--- config.mk ---
export PLATFORM = ihp-sg13g2
export DESIGN_NAME = lynx_pixel_writer
export DESIGN_NICKNAME = d
export VERILOG_FILES = /design/src/rtl/lynx_video_pkg.sv /design/src/rtl/lynx_rmw_merge.sv /design/src/rtl/lynx_pixel_writer.sv
export SDC_FILE = /design/constraint.sdc
export NUM_CORES = 1
export LEC_CHECK = 0
export ABC_AREA = 1
export BUFFER_PORTS_ARGS = -buffer_cell sg13g2_buf_2
export CAP_MARGIN = 20
export CORE_MARGIN = 24
export CORE_UTILIZATION = 52
export CTS_BUF_LIST = sg13g2_buf_16
export CTS_CLUSTER_DIAMETER = 60
export DETAILED_ROUTE_END_ITERATION = 6
export PLACE_DENSITY_LB_ADDON = 0.3
export RECOVER_POWER = 50
export SLEW_MARGIN = 30
export SYNTH_ARGS = -nofsm -noshare
export SYNTH_HDL_FRONTEND = slang
export SYNTH_SLANG_ARGS = --single-unit
--- constraint.sdc ---
create_clock -name clock -period 1.02 [get_ports clock]
set_input_delay 0.204 -clock clock [delete_from_list [all_inputs] [get_ports clock]]
set_output_delay 0.204 -clock clock [all_outputs]
set_load 0.02 [all_outputs]
--- src/rtl/lynx_video_pkg.sv ---
// Shared bitplane video definitions: plane codes, writer states, pixel addressing helpers.
// Used by the shifter, the fetch address generator and the pixel writer.
package lynx_video_pkg;

  localparam logic [1:0] PL_BLUE   = 2'd0;
  localparam logic [1:0] PL_RED    = 2'd1;
  localparam logic [1:0] PL_GREENX = 2'd2;
  localparam logic [1:0] PL_GREEN  = 2'd3;

  typedef enum logic [2:0] {
    ST_IDLE,
    ST_SEEK,
    ST_RD,
    ST_WAIT,
    ST_WR,
    ST_DONE
  } wr_state_t;

  // x[2:0]=0 is the leftmost pixel, which the shifter emits from bit 7.
  function automatic logic [7:0] bit_mask(input logic [2:0] xb);
    return 8'h80 >> xb;
  endfunction

  function automatic logic [14:0] pack_addr(input logic [1:0] plane, input logic [7:0] y,
                                            input logic [7:0] x);
    return {plane, y, x[7:3]};
  endfunction

endpackage

--- src/rtl/lynx_rmw_merge.sv ---
// Combinational pixel merge: sets/clears or toggles one bit of a plane byte.
// Zero latency, no flow control.
module lynx_rmw_merge
  import lynx_video_pkg::*;
(
  input  logic [7:0] rd,
  input  logic [2:0] x_bit,
  input  logic       col_bit,
  input  logic       op,
  output logic [7:0] wdata
);

  logic [7:0] mask8;
  logic [7:0] set8;

  assign mask8 = bit_mask(x_bit);
  assign set8  = col_bit ? mask8 : 8'h00;
  assign wdata = op ? (rd ^ set8) : ((rd & ~mask8) | set8);

endmodule

--- src/rtl/lynx_pixel_writer.sv ---
// Single-pixel plotter: read-modify-write of up to four bitplanes over a shared RAM port.
// Latency 2 + planes*(3+RD_LAT) cycles when the RAM is free; strobes stall while mem_busy.
module lynx_pixel_writer
  import lynx_video_pkg::*;
#(
  parameter int RD_LAT = 2
) (
  input  logic        clock,
  input  logic        reset,
  input  logic        req_valid,
  output logic        req_ready,
  input  logic [7:0]  req_x,
  input  logic [7:0]  req_y,
  input  logic [3:0]  req_col,
  input  logic [3:0]  req_mask,
  input  logic        req_op,
  output logic        done,
  input  logic        mem_busy,
  output logic [14:0] mem_addr,
  output logic        mem_rd,
  output logic        mem_we,
  output logic [7:0]  mem_wdata,
  input  logic [7:0]  mem_rdata
);

  localparam logic [2:0] LAT = 3'(RD_LAT);

  wr_state_t  state, state_nxt;
  logic [7:0] x_q, y_q;
  logic [3:0] col_q, rem_q;
  logic       op_q;
  logic [1:0] plane_q, first_plane;
  logic [7:0] rdata_q;
  logic [2:0] cnt_q;
  logic [7:0] merged;
  logic       accept;

  assign accept = req_valid & req_ready;

  always_comb begin
    first_plane = PL_GREEN;
    if (rem_q[PL_BLUE])        first_plane = PL_BLUE;
    else if (rem_q[PL_RED])    first_plane = PL_RED;
    else if (rem_q[PL_GREENX]) first_plane = PL_GREENX;
  end

  always_ff @(posedge clock) begin
    if (reset) state <= ST_IDLE;
    else       state <= state_nxt;
  end

  // Strobes are also masked by reset so an abort issues nothing in the reset cycle.
  always_comb begin
    state_nxt = state;
    req_ready = 1'b0;
    done      = 1'b0;
    mem_rd    = 1'b0;
    mem_we    = 1'b0;
    case (state)
      ST_IDLE: begin
        req_ready = 1'b1;
        if (req_valid) state_nxt = ST_SEEK;
      end
      ST_SEEK: state_nxt = (rem_q == 4'd0) ? ST_DONE : ST_RD;
      ST_RD: begin
        if (!mem_busy && !reset) begin
          mem_rd    = 1'b1;
          state_nxt = ST_WAIT;
        end
      end
      ST_WAIT: if (cnt_q == LAT) state_nxt = ST_WR;
      ST_WR: begin
        if (!mem_busy && !reset) begin
          mem_we    = 1'b1;
          state_nxt = ST_SEEK;
        end
      end
      ST_DONE: begin
        done      = ~reset;
        req_ready = 1'b1;
        state_nxt = req_valid ? ST_SEEK : ST_IDLE;
      end
      default: state_nxt = ST_IDLE;
    endcase
  end

  always_ff @(posedge clock) begin
    if (reset) begin
      x_q      <= 8'd0;
      y_q      <= 8'd0;
      col_q    <= 4'd0;
      rem_q    <= 4'd0;
      op_q     <= 1'b0;
      plane_q  <= 2'd0;
      mem_addr <= 15'd0;
      rdata_q  <= 8'd0;
      cnt_q    <= 3'd0;
    end else begin
      if (accept) begin
        x_q   <= req_x;
        y_q   <= req_y;
        col_q <= req_col;
        rem_q <= req_mask;
        op_q  <= req_op;
      end
      if (state == ST_SEEK && rem_q != 4'd0) begin
        plane_q  <= first_plane;
        mem_addr <= pack_addr(first_plane, y_q, x_q);
      end
      if (mem_rd) cnt_q <= 3'd1;
      if (state == ST_WAIT) begin
        if (cnt_q == LAT) rdata_q <= mem_rdata;
        else              cnt_q   <= cnt_q + 3'd1;
      end
      if (mem_we) rem_q[plane_q] <= 1'b0;
    end
  end

  lynx_rmw_merge u_merge (
    .rd      (rdata_q),
    .x_bit   (x_q[2:0]),
    .col_bit (col_q[plane_q]),
    .op      (op_q),
    .wdata   (merged)
  );

  assign mem_wdata = (state == ST_WR) ? merged : 8'h00;

endmodule
After elaboration in Yosys (flattened, before gate mapping)
Cells that the tools add are included.

word-level totals
  register bits = 56
  input port bits = 37

cells by class
  bitwise logic cells = 8
  reductions and logical operators = 11
  eq/ne operators = 10
  magnitude comparators = 2
  multiplexer cells = 28
  add/sub/neg operators = 1
  shifts and indexed selects = 1

operators by type and width
  cell                 count
  $mux 3               8
  $mux 8               3
  $pmux 3 s6           1
  $mux 4               3
  $eq 3x2->1 const B   3
  $mux 1               9
  $and 8x8->8          1
  $ne 2x2->1 const B   4
  $not 8->8            1
  $or 8x8->8           1
  $shr 8x3->8 const A  1
  $xor 8x8->8          1
  $eq 3x3->1 const B   2
  $and 4x4->4          1
  $logic_not 4->1      1
  $mux 2               2
  $not 4->4            1
  $reduce_and 4->1     1
  $reduce_bool 4->1    1
  $add 3x1->3 const B  1
  $eq 3x1->1 const B   1
  $logic_and 1x1->1    3
  $logic_not 3->1      1
  $lt 2x3->1 const B   1
  other kinds (8)      9

Logic depth before layout (Yosys ltp)
Gate-level depths: netlist of run 1.

  word-level depth = 8
  mapped depth = 9
  depth with buffers taken out = 8

By module
Synthesis of run 1 repeated with hierarchy kept, for this count alone.

unflattened totals
  cell total of the unflattened synthesis = 359
  area, all modules = 5325.2 um^2

by module, submodules not included
  module             cells an instance  area each (um^2)  instances
  lynx_pixel_writer  296                4760.9            1
  lynx_rmw_merge     63                 564.3             1

Worst setup path before layout of run 1
OpenSTA, ideal clock, no wires.

  path kind = reg2out
  start point = register, netlist name mem_addr[13]
  end point = output mem_wdata[5]
  arrival = 0.929 ns
  setup slack = -0.113 ns
  required time = 0.816 ns
  cell stages (with the launch flop) = 10
  cells stage by stage = dfrbpq_1 inv_1 nand2_1 nor2_1 nor2_1 nand2_2 buf_4 nand3_1 nand2_1 nor2_1

RTL lines
  item       RTL line                 text
  to (decl)  lynx_pixel_writer.sv:22  output logic [7:0] mem_wdata,

==> results.md, run 1 <==
- Clock-pin slew on the worst setup and hold paths: roughly 30 ps
- Vias in the first global route: 2,722
- #FFs+latches synth: 54
- RD Place Congestion: 0.5321
- I/O Buffers: 63
- DRC: 0
- Post-synth cell types: 20
- Max Cap Viol: 0
- Core Area: approximately 9400 sq um
- Min Tclk post-route: 1254 ps
- Antenna diodes: 0
- Routed Antenna Nets: 0
- Crit-path max FO: 8
- Worst EP required: 820 ps
- Global Route Usage Sum: slightly above 7%
- Synth area leaders: dfrbpq_1 (51%), a21oi_1 (11%), o21ai_1 (8.7%)
- H-tree Lvls: 3
- Wirelength per Cell: 25.03 microns
- CTS Sinks: 54
- Yosys top cell by area: dfrbpq_1
- Hold Fails Final Rpt: 0
- Placement Setup Slack: -57.16 ps
- Post-synthesis sequential area ratio: around half
- P&R area growth vs syn: 50.85%
- Setup Viol. Count Final: 47
- CTS tree: done
- Synth top area share: 50.71%
- Mapped Cells: 370
- Filler Cell Count: 329
- Period utilisation layout: 123.0%
- CTS root buf: buf_16
- Max-Slew Margin vs Limit: ~94%
- Die Area: 21,950 sq um
- GR peak layer: Metal2
- Worst Setup End Kind: output pin
- Metal3 Track Usage GR: 9.842%
- Die height: 148.2 microns
- Remaining Overflow, GRT: 0
- RSZ-0062 raised after global routing: true
- Routed vias: 3,165
- Syn avg cell area: 14.10 sq um
- Final Skew: 2.004 ps
- Metal2 Use GR: 19.56%
- Die width: 148.2 microns
- Slew at the pin closest to its max-slew limit: 154.3 ps
- Setup tns final: -3443 ps
- Pwr Density: 1235 nW/um^2
- Metal4 Resource Use GR: 0%
- Max clock buf depth: 2
- Crit path DAT: approximately 1100 ps
- Slew Viols, Final: 0
- Failing checks: negative setup slack
- Hold slack: 214.8 ps
- Initial antenna violation count: 0
- Clk Latency, worst-skew pair: 160 ps
- Setup CP Type: reg2out
- Max-fanout violation count: 0
- # IOs: 64
- Setup WS post-layout: -234.2 ps
- Post-CTS Hold Fix Bufs: 0
- Hold Path Stages: 3
- VDD IR max: 28.77 mV
- Fmax: 797.4 MHz
- Worst-case reg-to-reg path depth: 8
- Post-DP HPWL: 8483 microns
- Initial Util: 55.29%
- Final WL: roughly 14,000 microns
- Startpoint type of the worst setup path: flop
- Worst Hold Class: in2reg
- Total CTS buffers: 9
- Largest net degree at the start of global routing: 9
- Status: finished with violations
- Global-route wire length before repair: 17,520 microns
- Leakage: 176.4 nW
- DR vias/cell: around 5.7
- Final #Nets: 589
- Share of cells above drive strength 1: 28.90%
- Synthesized area: roughly 5200 sq um
- Yosys warnings: 1
- Site Rows: 25
- Initial detailed-routing violation count: 360
- Tapcells: 0
- DR pass1 iterations: 4
==> final timing paths <==
kind                                                 from                       end  slack [ps]
worst min-delay path                          req_mask[2]       rem_q[2]$_SDFF_PP0_         210
worst max register to register      state[0]$_SDFFE_PP0P_   rdata_q[1]$_SDFFE_PP0P_        -130
worst min register to register   mem_addr[9]$_SDFFE_PP0P_  mem_addr[9]$_SDFFE_PP0P_         280
worst max-delay path            mem_addr[13]$_SDFFE_PP0P_              mem_wdata[4]        -230
==> routing by layer <==
layer	share of wire, %	wire length, microns	vias up
Metal3	37	5215	178
Metal1	-	-	1562
Metal2	54	7596	1425
Metal5	0	0	-
Metal4	8.1	1128	0
==> cell type report <==
class | instances | area [sq um] | share of cell area [%]
sequential | 54 | 2662 | 33.83
multi-input combinational | 235 | 2186 | 27.78
timing repair buffer | 134 | 1807 | 22.97
clock buffer | 9 | 408.2 | 5.188
tie | 54 | 391.9 | 4.980
inverter | 64 | 375.6 | 4.773
clock inverter | 7 | 38.10 | 0.4842
==> synth_stat cells <==
library cell and n:
o21ai_1 50, inv_4 2, buf_1 5, nor2b_1 4, a21oi_1 66, tiehi 1, nor2_2 1, inv_2 1
nand3_1 21, nor3_1 9, buf_4 7, nand2_2 3, nand2b_1 1, dfrbpq_1 54, nand3b_1 1, inv_1 61
nand2_1 34, nor2_1 45, buf_8 2, buf_2 2
==> state kept, by name (all words and copies together) (netlist names) <==
name,count
y_q,8
rdata_q,8
x_q,8
mem_addr,15
op_q,1
rem_q,4
cnt_q,3
state,3
col_q,4
==> critical path, stage by stage, from the launching register on <==
cell and delay, ps:
dfrbpq_2 220, buf_2 100, nor3_2 40, nor2_2 60
nand2_2 90, buf_8 100, nand3_1 40, nand2_1 70
nor2_2 60, buf_2 100
==> logic make-up after synthesis <==
logic type	Yosys count	synth area share [%]
AND/OR/NAND/NOR	119	18.16
flip-flops	54	50.71
AO/OA/AOI/OAI	116	20.17
other	1	0.1391
buffers and inverters	80	10.82
==> stage by stage <==
stage	utilization [%]	instances	power, mW	instance area, sq um
final	83.40	557	9.718	7869
after global routing	83.40	557	10.11	7869
after CTS	75.50	537	8.464	7123
after detailed placement	68.42	513	6.252	6456
after global placement	68.42	513	6.157	6456
after floorplan	-	423	5.465	5645
==> cell usage in the layout (no fill, tap or decap), drive strengths merged <==
cell type / netlist / final
a21oi: 66 / 66
buf: 16 / 143
dfrbpq: 54 / 54
inv: 64 / 71
nand2: 37 / 37
nand2b: 1 / 1
nand3: 21 / 21
nand3b: 1 / 1
nor2: 46 / 46
nor2b: 4 / 4
nor3: 9 / 9
o21ai: 50 / 50
tiehi: 1 / 54
==> what timing repair did <==
item / in CTS / in global routing
resized for setup: 29 / 77
pin swaps: 9 / 28
setup buffers: 8 / 20
setup endpoints to repair: 36 / 62
hold endpoints to repair: 0 / 0
==> report_power, final <==
part           switching [mW]  internal [mW]
registers               0.303           3.72
clock network           0.652           1.30
logic                    1.87           1.87
(Power assumes the default switching activity.)
==> inputs of run 2 (changes only) <==
--- a/config.mk
+++ b/config.mk
@@ -8,11 +8,11 @@
 export ABC_AREA = 1
 export BUFFER_PORTS_ARGS = -buffer_cell sg13g2_buf_2
 export CAP_MARGIN = 20
-export CORE_MARGIN = 24
 export CORE_UTILIZATION = 52
 export CTS_BUF_LIST = sg13g2_buf_16
 export CTS_CLUSTER_DIAMETER = 60
 export DETAILED_ROUTE_END_ITERATION = 6
+export GPL_ROUTABILITY_DRIVEN = 1
 export PLACE_DENSITY_LB_ADDON = 0.3
 export RECOVER_POWER = 50
 export SLEW_MARGIN = 30
==> run 2 against run 1 <==
Compared with the run above:
- the flow still finishes with violations (negative setup slack)
- sequential share of layout area increased by 0.48 points
- critical path type unchanged
- critical path depth did not move
- hold slack got worse by 25 ps
- flip-flop and latch count did not move
- cell count grew 0.90%
- via count is 3.1% lower
- total power down 3.5%
- critical endpoint is now mem_wdata[0]
- sequential power is essentially flat
- wire length is 14% lower
- core utilization shrank 4.3 points
==> results.md, run 2 (synthesis results as in run 1) <==
- Final instance area: 7758 sq um (was 7869 sq um)
- Tapcells: 0 (unchanged)
- Die width: 135.2 microns (was 148.2 microns)
- Max reg flops: 15 (unchanged)
- CP Capture Point: mem_wdata[0] (was mem_wdata[4])
- Filler Cell Count: 397 (was 329)
- Slew at the pin closest to its max-slew limit: 240.0 ps (was 154.3 ps)
- Startpoint type of the worst setup path: flop (unchanged)
- Initial Util: 53.16% (was 55.29%)
- RSZ-0062 raised after global routing: true (unchanged)
- Initial detailed-routing violation count: 205 (was 360)
- Finished Layout Cells: 562 (was 557)
- Hold Fails Final Rpt: 0 (unchanged)
- CTS root buf: buf_16 (unchanged)
- Max-fanout violation count: 0 (unchanged)
- Share of cells above drive strength 1: 29.54% (was 28.90%)
- Die height: 135.2 microns (was 148.2 microns)
- Placed cell count: 512 (was 513)
- Period utilisation layout: 120.1% (was 123.0%)
- FF-to-FF Start: state[1]$_SDFFE_PP0P_ (was state[0]$_SDFFE_PP0P_)
- Post-DP Area: 6479 sq um (was 6456 sq um)
- Initial antenna violation count: 0 (unchanged)
- CTS tree: done (unchanged)
- Fmax: 816.5 MHz (was 797.4 MHz)
- Worst EP required: 820 ps (about the same)
- Worst-case reg-to-reg path depth: 9 (was 8)
- Crit path DAT: 1020 ps (was 1050 ps)
- Worst Hold Class: in2reg (unchanged)
- # IOs: 64 (unchanged)
- Remaining Overflow, GRT: 0 (unchanged)
- Final WL: 12,050 microns (was 13,940 microns)
- Setup Viol. Count Final: 58 (was 47)
- Crit-path max FO: 8 (unchanged)
- DR vias/cell: 5.459 (was 5.682)
- Pwr Density: 1209 nW/um^2 (was 1235 nW/um^2)
- Setup crit start: mem_addr[14]$_SDFFE_PP0P_ (was mem_addr[13]$_SDFFE_PP0P_)
- Max clock buf depth: 2 (unchanged)
- Max Cap Viol: 0 (unchanged)
- Worst Setup End Kind: output pin (unchanged)
- Min Tclk post-route: 1225 ps (was 1254 ps)
- H-tree Lvls: 3 (unchanged)
- R2r endpoint: x_q[5]$_SDFFE_PP0P_ (was rdata_q[1]$_SDFFE_PP0P_)
- Antenna diodes: 0 (unchanged)
- Leakage: 195.5 nW (was 176.4 nW)
- CP most frequent cell: nor2_2
- Setup WS post-layout: -204.8 ps (was -234.2 ps)
- Most frequent cells in the layout: inv_1 (64), buf_2 (63), a21oi_1 (60), tiehi (54), o21ai_1 (50) (was inv_1 (66), a21oi_1 (63), buf_2 (55), tiehi (54), o21ai_1 (50))
- Slowest CP cell: dfrbpq_2 (unchanged)
- Cells along the critical path: nand2_2 -> nor2_2 -> nor2_2 -> nand2_2 -> buf_8 -> nand3_1 -> nand2_1 -> nor2_2 -> buf_8 (was buf_2 -> nor3_2 -> nor2_2 -> nand2_2 -> buf_8 -> nand3_1 -> nand2_1 -> nor2_2 -> buf_2)
- Post-DP HPWL: 7965 microns (was 8483 microns)
- Global Route Usage Sum: 8.117% (was 7.064%)
- R2R setup slack: -140 ps (was -130 ps)
- Status: finished with violations (unchanged)
- Clk Latency, worst-skew pair: 160 ps (about the same)
- Vias in the first global route: 2,825 (was 2,722)
- Failing checks: negative setup slack (unchanged)
- VDD IR max: 11.33 mV (was 28.77 mV)
- P&R area growth vs syn: 48.73% (was 50.85%)
- Total CTS buffers: 9 (unchanged)
- Core Area: 9812 sq um (was 9435 sq um)
- Post-CTS Hold Fix Bufs: 0 (unchanged)
- Wirelength per Cell: 21.44 microns (was 25.03 microns)
- Slew Viols, Final: 0 (unchanged)
- Most common cell after layout, fill and taps aside: inv_1 (unchanged)
- Crit-path max cell delay: 210 ps (was 220 ps)
- I/O Buffers: 63 (unchanged)
- Largest net degree at the start of global routing: 9 (unchanged)
- CTS Sinks: 54 (unchanged)
- Largest reg by FF count: mem_addr (unchanged)
- DRC: 0 (unchanged)
- Clock-pin slew on the worst setup and hold paths: 30 ps (about the same)
- Die Area: 18,270 sq um (was 21,950 sq um)
- Final Skew: 2.036 ps (was 2.004 ps)
- RD Place Congestion: 0.4892 (was 0.5321)
- Global-route wire length before repair: 16,690 microns (was 17,520 microns)
- DR pass1 iterations: 4 (unchanged)
- Finished Core Util: 79.07% (was 83.40%)
- Final #Nets: 594 (was 589)
- Routed vias: 3,068 (was 3,165)
- Hold slack: 189.4 ps (was 214.8 ps)
- Routed Antenna Nets: 0 (unchanged)
- Site Rows: 26 (was 25)
- Max-Slew Margin vs Limit: 90.43% (was 93.85%)
- Setup CP Type: reg2out (unchanged)
[run 2: layout make-up]
| class | instances | area, sq um | share of cell area (%) |
|---|---|---|---|
| flip-flops and latches | 54 | 2662 | 34.31 |
| tie cells | 54 | 391.9 | 5.051 |
| repair buffers | 139 | 1680 | 21.66 |
| multi-input cells | 235 | 2195 | 28.30 |
| clock buffers | 9 | 408.2 | 5.262 |
| clock inverters | 7 | 38.10 | 0.4911 |
| inverters | 64 | 382.8 | 4.935 |
[run 2: repair_timing]
item                       CTS  global route
pin swaps                    9            29
setup buffers                8            28
resized for setup           26            67
setup endpoints to repair   46            56
[run 2: layer usage]
layer,track usage [%],up-vias,wire (microns)
Metal1,-,1572,-
Metal3,11.24,159,4462
Metal4,0.3362,2,909
Metal2,22.24,1335,6673
Metal5,0,-,6
[run 2: worst min path at each step]
stage                               from                        end  slack, ps  cells after the start
2_1_floorplan        x_q[3]$_SDFFE_PP0P_        x_q[3]$_SDFFE_PP0P_        270                      2
3_3_place_gp   mem_addr[12]$_SDFFE_PP0P_  mem_addr[12]$_SDFFE_PP0P_        270                      2
3_5_place_dp   mem_addr[12]$_SDFFE_PP0P_  mem_addr[12]$_SDFFE_PP0P_        280                      2
4_1_cts                            reset        cnt_q[2]$_SDFF_PP0_        180                      2
5_1_grt                            reset        cnt_q[2]$_SDFF_PP0_        180                      2
6_report                           reset        cnt_q[2]$_SDFF_PP0_        190                      2
[run 2: where the power goes]
| part | internal, mW | switching [mW] |
|---|---|---|
| Clock | 1.30 | 0.644 |
| Combinational | 1.67 | 1.74 |
| Sequential | 3.72 | 0.298 |
| Total | 6.69 | 2.68 |
[run 2: critical path: cells and delay by family (launching register included)]
family	cells	cell delay, ps
and+or+nand+nor	7	450
DFF	1	210
buffers and inverters	2	190
[run 2: through the flow]
step                      setup TNS [ps]  power (mW)  setup WS, ps
after floorplan                        0       5.465         1.334
after global placement            -17.87       6.161        -5.741
after detailed placement          -955.9       6.262        -44.66
after CTS                          -1596       8.384        -210.1
after global routing               -8247       9.791        -272.5
final                              -4678       9.376        -204.8
